**config.mk**
```make
export PLATFORM = asap7
export DESIGN_NAME = apb_timer_slave
export DESIGN_NICKNAME = d
export VERILOG_FILES = /design/src/rtl/apb_timer_slave.sv
export SDC_FILE = /design/constraint.sdc
export NUM_CORES = 1
export LEC_CHECK = 0
export ABC_AREA = 1
export ABC_CLOCK_PERIOD_IN_PS = 590
export BUFFER_PORTS_ARGS = -buffer_cell BUFx3_ASAP7_75t_R
export CORE_ASPECT_RATIO = 0.8
export CORE_MARGIN = 1
export CORE_UTILIZATION = 60
export CORNER = BC
export DETAILED_ROUTE_END_ITERATION = 12
export PLACE_DENSITY = 0.83
export SETUP_SLACK_MARGIN = 2.0
export SYNTH_ARGS = -nofsm -noshare
export SYNTH_HDL_FRONTEND = slang
export SYNTH_SLANG_ARGS = --single-unit
```
**constraint.sdc**
```tcl
# times in ps, capacitances in fF
create_clock -name HCLK -period 590 [get_ports HCLK]
set_input_delay 0 -clock HCLK [delete_from_list [all_inputs] [get_ports HCLK]]
set_output_delay 0 -clock HCLK [all_outputs]
set_load 3 [all_outputs]
```
**src/rtl/apb_timer_slave.sv**
```systemverilog
// APB timer responder: LOAD/VALUE/CTRL/STATUS registers and a prescaled
// down-counter that raises a level interrupt on underflow.
module apb_timer_slave #(
    parameter int WIDTH = 32
) (
    input  logic             HCLK,
    input  logic             HRESET,
    input  logic             PSEL,
    input  logic             PENABLE,
    input  logic             PWRITE,
    input  logic [WIDTH-1:0] PADDR,
    input  logic [WIDTH-1:0] PWDATA,
    output logic [WIDTH-1:0] PRDATA,
    output logic             timer_irq
);

    typedef enum logic [1:0] {IDLE, SETUP, ACCESS} state_t;

    localparam logic [WIDTH-1:0] ONE = {{(WIDTH-1){1'b0}}, 1'b1};

    state_t           state_q, state_d;
    logic [WIDTH-1:0] load_q, load_d;
    logic [WIDTH-1:0] value_q, value_d;
    logic [WIDTH-1:0] prdata_q, prdata_d;
    logic [15:0]      ctrl_q, ctrl_d;
    logic [7:0]       presc_q, presc_d;
    logic             raw_q, raw_d;

    logic             tick;
    logic             addr_ok;
    logic             wr_en;
    logic             rd_en;
    logic [1:0]       reg_sel;
    logic [WIDTH-1:0] rdata;
    logic             addr_unused;

    assign addr_unused = ^{PADDR[WIDTH-1:8], PADDR[1:0]};
    assign addr_ok     = (PADDR[7:4] == 4'h0);
    assign reg_sel     = PADDR[3:2];
    assign wr_en       = (state_q == SETUP) && PSEL && PENABLE && PWRITE && addr_ok;
    assign rd_en       = PSEL && !PENABLE && !PWRITE;
    assign tick        = ctrl_q[0] && (presc_q == ctrl_q[15:8]);

    always_comb begin
        state_d = state_q;
        unique case (state_q)
            IDLE:    if (PSEL && !PENABLE) state_d = SETUP;
            SETUP:   if (!PSEL) state_d = IDLE;
                     else if (PENABLE) state_d = ACCESS;
            ACCESS:  if (!PSEL) state_d = IDLE;
                     else if (!PENABLE) state_d = SETUP;
            default: state_d = IDLE;
        endcase
    end

    always_comb begin
        rdata = '0;
        if (addr_ok) begin
            unique case (reg_sel)
                2'd0: rdata = load_q;
                2'd1: rdata = value_q;
                2'd2: rdata[15:0] = ctrl_q;
                2'd3: rdata[0] = raw_q;
                default: rdata = '0;
            endcase
        end
    end

    always_comb begin
        load_d   = load_q;
        value_d  = value_q;
        ctrl_d   = ctrl_q;
        raw_d    = raw_q;
        presc_d  = presc_q;
        prdata_d = prdata_q;

        if (ctrl_q[0]) presc_d = tick ? 8'd0 : presc_q + 8'd1;

        if (wr_en && reg_sel == 2'd3 && PWDATA[0]) raw_d = 1'b0;

        // Underflow is applied before bus writes so a same-edge write wins,
        // but it still sets RAW_IRQ over a STATUS clear.
        if (tick) begin
            if (value_q != '0) begin
                value_d = value_q - ONE;
            end else begin
                raw_d = 1'b1;
                if (ctrl_q[1]) value_d = load_q;
                else           ctrl_d[0] = 1'b0;
            end
        end

        if (wr_en && reg_sel == 2'd0) begin
            load_d  = PWDATA;
            value_d = PWDATA;
            presc_d = 8'd0;
        end

        if (wr_en && reg_sel == 2'd2) begin
            ctrl_d = PWDATA[15:0];
            if (!ctrl_q[0] && PWDATA[0]) presc_d = 8'd0;
        end

        if (rd_en) prdata_d = rdata;
    end

    always_ff @(posedge HCLK) begin
        if (HRESET) begin
            state_q  <= IDLE;
            load_q   <= '0;
            value_q  <= '0;
            ctrl_q   <= '0;
            raw_q    <= 1'b0;
            presc_q  <= '0;
            prdata_q <= '0;
        end else begin
            state_q  <= state_d;
            load_q   <= load_d;
            value_q  <= value_d;
            ctrl_q   <= ctrl_d;
            raw_q    <= raw_d;
            presc_q  <= presc_d;
            prdata_q <= prdata_d;
        end
    end

    assign PRDATA    = prdata_q;
    assign timer_irq = raw_q & ctrl_q[2];

endmodule
```
==> impl_results.md, run 1 <==
- Run status: completed
- CP Capture Type: flop
- Synthesized flop and latch total: 123
- Place WS: 206 ps
- Register area share after synthesis: 32.8%
- Worst Tran Pin Value: 172 ps
- Async SR Flop Fraction: 0%
- Clock sink count: 123
- Num CTS Buffers: 17
- Clock-pin slew on the worst setup and hold paths: 11 ps
- Placed cells: 1,036
- Critical R2R Launch: state_q[1]
- Tmin final: 359 ps
- Number of DRC markers in iteration 0: 103
- Synthesized area per cell: 0.120 sq um
- Num rows: 44
- Routed len/inst: 1.95 microns
- HP Class: in2reg
- Critical-path top delay cell: INVx1
- Post-Syn Instances: 913
- Worst path max stage delay: 103 ps
- Clock Latency Late Sink: 63 ps
- Slew headroom: 46.3%
- R2R depth: 9
- Die height: 14.1 microns
- Fmax: 2790 MHz
- Ys flop type: DFFHQNx1
- Fin. Hold Viols: 0
- Mapped cell area: 109 sq um
- RSZ-0062 raised after global routing: false
- DR vias: 8,377
- Final setup margin: 231 ps
- Post-synthesis cell type count: 32
- MaxCap Viol Count: 0
- Die W: 17.1 microns
- Setup TNS: 0 ps
- Buffers on Ports: 75
- Crit share post-route: 60.8%
- Total Wirelength: 2.38 mm
- Clk_skew: 4.98 ps
- Initial Utilization: 61.3%
- Critical-path cell list: INVx1 > NOR2x1 > NAND2x1 > NOR2x1 > NAND3x1 > INVx1 > OR3x1 > NOR2x1 > AND3x1
- Dpl cell area: 115 sq um
- Antenna cell count: 0
- Leakage: 94.1 nW
- Final ANT Viol Nets: 0
- Routability cong.: 0.567
- Endpoints failing setup: 0
- Critical path required time: 643 ps
- Synth-to-Final Area Change: 21.5%
- Post-route cell area: 133 sq um
- Nets: 1,187
- Number of global-route vias before repair: 7,814
- Crit start category: flop
- Most common cell after layout, fill and taps aside: BUFx2
- Core Area: 178 sq um
- Critical Path AT: 412 ps
- Cell mode on critical path: NOR2x1
- Bufs on Longest Clock Path: 2
- CTS root buf: BUFx4
- CTS tree: built
- Grt ovf: 0
- Worst R2R Setup Slack: 231 ps
- Reg-to-Reg End: presc_q[6]
- Via density: 6.87
- P per Cell Area: 5980 nW/um^2
- Most frequent cells in the layout: BUFx2 (154), INVx1 (131), DFFHQNx1 (123), NOR2x1 (99), AND2x2 (91)
- CTS H-tree lvls: 4
- Fillers: 891
- Beginning of the worst hold path: PWDATA[31]
- VDD IR max: 0.00287 V
- Post-DP HPWL: 1.58 mm
- Die Footprint: 240 sq um
- Syn nets: 982
- WHS Endpoint: load_q[31]
- Share of cells above drive strength 1: 39.3%
- Io pins: 102
- First-pass DRT Iterations: 6
- Crit path max fanout: 24
- GRT Resource Usage Total: 12.4%
- Largest net degree at the start of global routing: 58
- CP Class: reg2reg
- First-pass GRT wire length: 3.76 mm
- Count of pins over their slew limit: 0
- Ys Warns: 1
- Finished Layout Cells: 1,219
- DRC: 0
- Hold Path Stages: 7
-- metal layers --
metal / track usage [%] / wire, microns / vias up
M1: - / - / 3339
M3: 23.8 / 1110 / 511
M4: 3.86 / 287 / 56
M5: 2.42 / 49 / 0
M2: 30.2 / 935 / 4471
M7: 0 / 0 / -
M6: 0 / 0 / 0
-- power breakdown --
group | internal (W) | switching, W
clock network | 0.000291 | 0.000141
registers | 0.000315 | 0.000000232
logic | 0.0000221 | 0.0000239
-- worst max-delay path by stage --
| stage | start | endpoint | slack, ps | cells past startpoint |
|---|---|---|---|---|
| after floorplan | value_q[0] | value_q[14] | 343 | 10 |
| after global placement | PADDR[2] | presc_q[6] | 209 | 7 |
| after detailed placement | PADDR[2] | presc_q[5] | 206 | 7 |
| after CTS | state_q[1] | presc_q[5] | 243 | 9 |
| after global routing | state_q[1] | presc_q[6] | 222 | 9 |
| final | state_q[1] | presc_q[6] | 231 | 9 |
-- cell type report --
cell class	count	area [sq um]	share of cell area [%]
multi-input cells	613	64.1	48.3
clock buffers	28	6.04	4.55
well taps	88	2.57	1.93
inverters	134	5.90	4.45
flip-flops and latches	123	35.9	27.0
clock inverters	4	0.350	0.264
repair buffers	229	17.9	13.5
-- sequential cells by signal, summed over array words and instances (netlist names) --
register	cells
raw_q	1
presc_q	8
ctrl_q	16
value_q	32
load_q	32
state_q	2
PRDATA	32
-- cell families (layout without fill, tap and decap cells) --
kind of cell / after synthesis / in the layout / share of synthesized area, %
AND/OR/NAND/NOR: 321 / 321 / 27.3
AO/OA/AOI/OAI: 263 / 263 / 27.2
buffers and inverters: 177 / 395 / 8.51
flip-flops: 123 / 123 / 32.8
XOR/XNOR: 29 / 29 / 4.26
-- timing repair --
item                      CTS  global route
gates resized for setup     0             0
setup buffers               0             0
hold buffers              151             0
hold endpoints to repair   91             0
-- stage by stage --
stage               total power, W  utilization (%)  hold WS (ps)
global placement          0.000355             64.7          13.9
CTS                       0.000792             74.4         0.116
finish                    0.000794             74.4          1.27
detailed placement        0.000355             64.7          14.5
floorplan                 0.000344                -          1.52
global route              0.000804             74.4         0.420
-- critical path: cells and delay by family, from the launching register on --
kind | cells | cell delay [ps]
simple gates | 7 | 173
buf+inv | 2 | 115
flops | 1 | 44
-- cells in the mapped netlist (2+ instances only) --
cell | n | area, sq um
INVx1 | 132 | 5.77
DFFHQNx1 | 123 | 35.9
NOR2x1 | 99 | 8.66
AND2x2 | 91 | 7.96
NAND2x1 | 83 | 7.26
OAI21x1 | 68 | 7.93
AOI21x1 | 59 | 6.88
AO22x1 | 44 | 5.77
AO21x1 | 42 | 3.67
OA21x2 | 40 | 4.08
BUFx2 | 33 | 2.41
XOR2x2 | 19 | 3.05
AND3x1 | 14 | 1.22
NAND3x1 | 11 | 1.76
XNOR2x2 | 10 | 1.60
BUFx3 | 6 | 0.525
OR2x2 | 6 | 0.525
OA211x2 | 5 | 0.583
NAND2x2 | 4 | 0.583
NOR2x2 | 4 | 0.583
OAI22x1 | 4 | 0.583
OR4x1 | 3 | 0.306
BUFx4f | 2 | 0.233
INVx2 | 2 | 0.117
NOR3x1 | 2 | 0.321
(Power assumes the default switching activity.)
==> run 2, diff against run 1 <==
--- a/config.mk
+++ b/config.mk
@@ -6,14 +6,14 @@
 export NUM_CORES = 1
 export LEC_CHECK = 0
 export ABC_AREA = 1
-export ABC_CLOCK_PERIOD_IN_PS = 590
+export ABC_CLOCK_PERIOD_IN_PS = 300
 export BUFFER_PORTS_ARGS = -buffer_cell BUFx3_ASAP7_75t_R
 export CORE_ASPECT_RATIO = 0.8
 export CORE_MARGIN = 1
-export CORE_UTILIZATION = 60
+export CORE_UTILIZATION = 54
 export CORNER = BC
 export DETAILED_ROUTE_END_ITERATION = 12
-export PLACE_DENSITY = 0.83
+export PLACE_DENSITY = 0.79
 export SETUP_SLACK_MARGIN = 2.0
 export SYNTH_ARGS = -nofsm -noshare
 export SYNTH_HDL_FRONTEND = slang
==> constraint.sdc (replaced) <==
# times in ps, capacitances in fF
create_clock -name HCLK -period 300 [get_ports HCLK]
set_input_delay 0 -clock HCLK [delete_from_list [all_inputs] [get_ports HCLK]]
set_output_delay 0 -clock HCLK [all_outputs]
set_load 3 [all_outputs]
==> impl_results.md, run 2 (same netlist as run 1, synthesis figures left out) <==
- First-pass DRT Iterations: 4 (was 6)
- Postcts setup bufs: 0 (unchanged)
- Routed len/inst: 1.90 microns (was 1.95 microns)
- CP Class: reg2reg (unchanged)
- Post-layout util: 68.4% (was 74.4%)
- CTS resizes: 0 (unchanged)
- CTS H-tree lvls: 4 (unchanged)
- Critical-path cell list: NAND2x2 > NOR2x2 > NAND2x2 > NOR2x2 > NAND3x2 > OAI21x1 > NAND2x2 > INVx2 > NAND2x1 > AOI21x1 > BUFx2 (was INVx1 > NOR2x1 > NAND2x1 > NOR2x1 > NAND3x1 > INVx1 > OR3x1 > NOR2x1 > AND3x1)
- Total Wirelength: 2.38 mm (about the same)
- Routability cong.: 0.596 (was 0.567)
- Worst Tran Pin Value: 124 ps (was 172 ps)
- CTS root buf: BUFx4 (unchanged)
- RSZ-0062 raised after global routing: false (unchanged)
- Crit share post-route: 93.8% (was 60.8%)
- Fin. Hold Viols: 0 (unchanged)
- Share of cells above drive strength 1: 40.7% (was 39.3%)
- DRC: 0 (unchanged)
- VDD IR max: 0.00684 V (was 0.00287 V)
- Buffers on Ports: 75 (unchanged)
- Antenna cell count: 0 (unchanged)
- Die height: 14.7 microns (was 14.1 microns)
- Fillers: 1,005 (was 891)
- Die Footprint: 264 sq um (was 240 sq um)
- Io pins: 102 (unchanged)
- Clock-pin slew on the worst setup and hold paths: 12 ps (was 11 ps)
- CP Capture Type: flop (unchanged)
- Leakage: 96.2 nW (was 94.1 nW)
- Endpoints failing setup: 0 (unchanged)
- Placed cells: 1,054 (was 1,036)
- Most common cell after layout, fill and taps aside: BUFx2 (unchanged)
- Critical path required time: 360 ps (was 643 ps)
- CTS tree: built (unchanged)
- Die W: 17.9 microns (was 17.1 microns)
- Largest net degree at the start of global routing: 55 (was 58)
- Tmin final: 281 ps (was 359 ps)
- Number of global-route vias before repair: 7,782 (was 7,814)
- Clk_skew: 3.86 ps (was 4.98 ps)
- Grt ovf: 0 (unchanged)
- DR vias: 8,392 (was 8,377)
- Clock sink count: 123 (unchanged)
- First-pass GRT wire length: 3.82 mm (was 3.76 mm)
- Critical-path top delay cell: DFFHQNx1 (was INVx1)
- Slew headroom: 61.4% (was 46.3%)
- Run status: completed (unchanged)
- Most frequent cells in the layout: BUFx2 (166), INVx1 (131), DFFHQNx1 (123), NOR2x1 (99), AND2x2 (91) (was BUFx2 (154), INVx1 (131), DFFHQNx1 (123), NOR2x1 (99), AND2x2 (91))
- GRT Resource Usage Total: 11.4% (was 12.4%)
- Synth-to-Final Area Change: 23.4% (was 21.5%)
- Critical Path AT: 341 ps (was 412 ps)
- Fmax: 3550 MHz (was 2790 MHz)
- Worst path max stage delay: 53 ps (was 103 ps)
- Worst hold margin: 1.39 ps (was 1.27 ps)
- Clock Latency Late Sink: 63 ps (about the same)
- Delay-heaviest family, CP: simple AND/OR/NAND/NOR gates (unchanged)
- Num CTS Buffers: 17 (unchanged)
- Crit start category: flop (unchanged)
- Bufs on Longest Clock Path: 2 (unchanged)
- Setup TNS: 0 ps (unchanged)
- Crit path max fanout: 20 (was 24)
- Count of pins over their slew limit: 0 (unchanged)
- P per Cell Area: 11,400 nW/um^2 (was 5980 nW/um^2)
- Via density: 6.71 (was 6.87)
- MaxCap Viol Count: 0 (unchanged)
- HP Class: in2reg (unchanged)
- Final ANT Viol Nets: 0 (unchanged)
- Nets: 1,216 (was 1,187)
- Worst Path Buf+Inv: 2 (unchanged)
- Number of DRC markers in iteration 0: 110 (was 103)
- Finished Layout Cells: 1,250 (was 1,219)
- Core Area: 197 sq um (was 178 sq um)
- Initial Utilization: 55.4% (was 61.3%)
- Post-DP HPWL: 1.66 mm (was 1.58 mm)
- Hold_buf cts: 163 (was 151)
- Cell mode on critical path: NAND2x2 (was NOR2x1)
- Num rows: 46 (was 44)
[run 2: worst min-delay path: stages]
cell and delay (ps):
BUFx3 12, NOR2x1 9, BUFx3 19, NOR2x1 8, AO21x1 13, AND2x2 14
[run 2: final timing paths]
| path | startpoint | end | slack [ps] | cells after the start |
|---|---|---|---|---|
| setup / recovery | value_q[0] | value_q[0] | 19 | 11 |
| hold / removal | PWRITE | PRDATA[3] | 1 | 6 |
| setup reg to reg | value_q[0] | value_q[0] | 19 | 11 |
| hold reg to reg | load_q[1] | value_q[1] | 50 | 3 |
[run 2: per-stage QoR]
| step | cell area [sq um] | setup slack, ps | total power (W) |
|---|---|---|---|
| after CTS | 135 | 23.3 | 0.00154 |
| after global routing | 135 | 12.6 | 0.00156 |
| after detailed placement | 117 | 34.9 | 0.000700 |
| after global placement | 117 | 37.2 | 0.000700 |
| after floorplan | 109 | 53.3 | 0.000676 |
| final | 135 | 18.5 | 0.00153 |
[run 2: cell type report]
| cell class | instances | area, sq um | area share (%) |
|---|---|---|---|
| clock buffers | 25 | 5.61 | 4.16 |
| flip-flops and latches | 123 | 35.9 | 26.6 |
| clock inverters | 5 | 0.437 | 0.324 |
| repair buffers | 258 | 20.3 | 15.0 |
| multi-input cells | 613 | 64.1 | 47.5 |
| inverters | 134 | 5.90 | 4.38 |
| well taps | 92 | 2.68 | 1.99 |
[run 2: per-layer routing]
| metal | part of all wire [%] | wire length [microns] | global-route usage, % | vias up |
|---|---|---|---|---|
| M1 | - | - | - | 3395 |
| M6 | 0 | 0 | 0 | 0 |
| M3 | 45 | 1070 | 21.0 | 498 |
| M5 | 2.0 | 48 | 2.50 | 0 |
| M4 | 12 | 278 | 3.62 | 59 |
| M7 | 0 | 0 | 0 | - |
| M2 | 41 | 987 | 28.5 | 4440 |
[run 2: power by group]
group          internal (W)  switching (W)
clock network      0.000541       0.000279
registers          0.000620    0.000000457
logic             0.0000475      0.0000474
==> run 3, diff against run 2 <==
--- a/config.mk
+++ b/config.mk
@@ -13,8 +13,10 @@
 export CORE_UTILIZATION = 54
 export CORNER = BC
 export DETAILED_ROUTE_END_ITERATION = 12
-export PLACE_DENSITY = 0.79
+export PLACE_DENSITY = 0.86
+export RECOVER_POWER = 50
 export SETUP_SLACK_MARGIN = 2.0
+export SKIP_CTS_REPAIR_TIMING = 1
 export SYNTH_ARGS = -nofsm -noshare
 export SYNTH_HDL_FRONTEND = slang
 export SYNTH_SLANG_ARGS = --single-unit
==> impl_results.md, run 3 (same netlist as run 1, synthesis figures left out) <==
- Io pins: 102 (unchanged)
- Core Area: 197 sq um (unchanged)
- Buffers on Ports: 75 (unchanged)
- Die W: 17.9 microns (unchanged)
- DRC: 0 (unchanged)
- MaxCap Viol Count: 0 (unchanged)
- Fmax: 3580 MHz (was 3550 MHz)
- Setup TNS: 0 ps (unchanged)
- Crit path max fanout: 20 (unchanged)
- GRT Resource Usage Total: 10.7% (was 11.4%)
- Clk_skew: 8.84 ps (was 3.86 ps)
- CP Class: reg2reg (unchanged)
- Combinational share of power: 6.0% (was 6.2%)
- Crit start category: flop (unchanged)
- Routability cong.: 0.599 (was 0.596)
- Number of DRC markers in iteration 0: 166 (was 110)
- Post-DP HPWL: 1.66 mm (about the same)
- Grt ovf: 0 (unchanged)
- Count of pins over their slew limit: 0 (unchanged)
- Power Internal: 0.00125 W (was 0.00121 W)
- Antenna cell count: 0 (unchanged)
- Critical Path AT: 338 ps (was 341 ps)
- Synth-to-Final Area Change: 22.9% (was 23.4%)
- HP Class: in2reg (unchanged)
- Largest net degree at the start of global routing: 49 (was 55)
- Worst Tran Pin Value: 125 ps (was 124 ps)
- Bufs on Longest Clock Path: 2 (unchanged)
- Critical path required time: 358 ps (was 360 ps)
- Place WS: 33.1 ps (was 34.9 ps)
- Tmin final: 279 ps (was 281 ps)
- Via density: 6.82 (was 6.71)
- Most common cell after layout, fill and taps aside: BUFx2 (unchanged)
- Most frequent cells in the layout: BUFx2 (202), INVx1 (131), DFFHQNx1 (123), NOR2x1 (99), AND2x2 (91) (was BUFx2 (166), INVx1 (131), DFFHQNx1 (123), NOR2x1 (99), AND2x2 (91))
- Clock Latency Late Sink: 66 ps (was 63 ps)
- Finished Layout Cells: 1,246 (was 1,250)
- Fin. Hold Viols: 0 (unchanged)
- Clock share of power: 54.7% (was 53.4%)
- Initial Utilization: 55.4% (unchanged)
- Endpoints failing setup: 0 (unchanged)
- Slew headroom: 60.9% (was 61.4%)
- Final setup margin: 20.8 ps (was 18.5 ps)
- Worst hold margin: 2.07 ps (was 1.39 ps)
- CP Capture Type: flop (unchanged)
- Clock-pin slew on the worst setup and hold paths: 11 ps (was 12 ps)
- Seq pwr share: 39.3% (was 40.4%)
- Net Sw Frac: 20.7% (was 21.3%)
- CTS root buf: BUFx4 (unchanged)
- Clock sink count: 123 (unchanged)
- Routed len/inst: 2.00 microns (was 1.90 microns)
- P_sw: 0.000326 W (was 0.000327 W)
- Number of global-route vias before repair: 7,065 (was 7,782)
- RSZ-0062 raised after global routing: false (unchanged)
- Num rows: 46 (unchanged)
- Total Wirelength: 2.49 mm (was 2.38 mm)
- Num CTS Buffers: 17 (unchanged)
- Run status: completed (unchanged)
- CTS H-tree lvls: 4 (unchanged)
- First-pass GRT wire length: 3.56 mm (was 3.82 mm)
- Nets: 1,210 (was 1,216)
- CTS tree: built (unchanged)
- Final ANT Viol Nets: 0 (unchanged)
- P per Cell Area: 11,800 nW/um^2 (was 11,400 nW/um^2)
- VDD IR max: 0.00766 V (was 0.00684 V)
- Die height: 14.7 microns (unchanged)
- Crit share post-route: 93.1% (was 93.8%)
- Die Footprint: 264 sq um (unchanged)
- Share of cells above drive strength 1: 40.5% (was 40.7%)
- Placed cells: 1,054 (unchanged)
- First-pass DRT Iterations: 4 (unchanged)
- Post-layout util: 68.1% (was 68.4%)
- DR vias: 8,498 (was 8,392)
- Leakage: 94.8 nW (was 96.2 nW)
-- run 3: final timing paths --
path	slack (ps)	cells past startpoint	to	startpoint
worst max register to register	21	11	value_q[0]	value_q[11]
worst min register to register	51	2	presc_q[0]	ctrl_q[0]
worst min-delay path	2	7	value_q[7]	PWDATA[7]
worst max-delay path	21	11	value_q[0]	value_q[11]
-- run 3: area by class of cell --
class / instances / area (sq um)
Sequential cell: 123 / 35.9
Inverter: 134 / 5.90
Clock buffer: 28 / 6.15
Tap cell: 92 / 2.68
Timing Repair Buffer: 252 / 19.2
Fill cell: 893 / 62.9
Multi-Input combinational cell: 613 / 64.1
Clock inverter: 4 / 0.321
-- run 3: per-stage QoR --
| stage | power (W) | instance area (sq um) |
|---|---|---|
| 2_1_floorplan | 0.000676 | 109 |
| 5_1_grt | 0.00160 | 134 |
| 3_3_place_gp | 0.000700 | 117 |
| 4_1_cts | 0.00154 | 123 |
| 3_5_place_dp | 0.000700 | 117 |
| 6_report | 0.00158 | 134 |
-- run 3: worst max-delay path, cell delays in order (launching register included) --
cell	delay, ps
DFFHQNx1	49
NAND2x1	26
NOR2x1	19
NAND2x1	16
NOR2x2	19
NAND3x2	19
OAI21x1	18
NAND2x2	15
INVx2	37
NAND2x1	22
AOI21x1	10
BUFx2	16
-- run 3: metal layers --
metal  share of wire [%]  wire length (microns)  global-route usage, %
M4                    13                    326                   3.43
M7                     0                      0                      0
M5                   2.5                     63                   2.55
M2                    37                    917                   26.2
M3                    48                   1190                   20.2
M6                     0                      0                      0
-- run 3: power by group through the flow --
stage	logic [W]	registers, W	clock network [W]
CTS	0.0000607	0.000621	0.000862
detailed placement	0.0000604	0.000639	0
finish	0.0000946	0.000620	0.000865
floorplan	0.0000370	0.000639	0
global placement	0.0000602	0.000639	0
global route	0.0000980	0.000620	0.000886
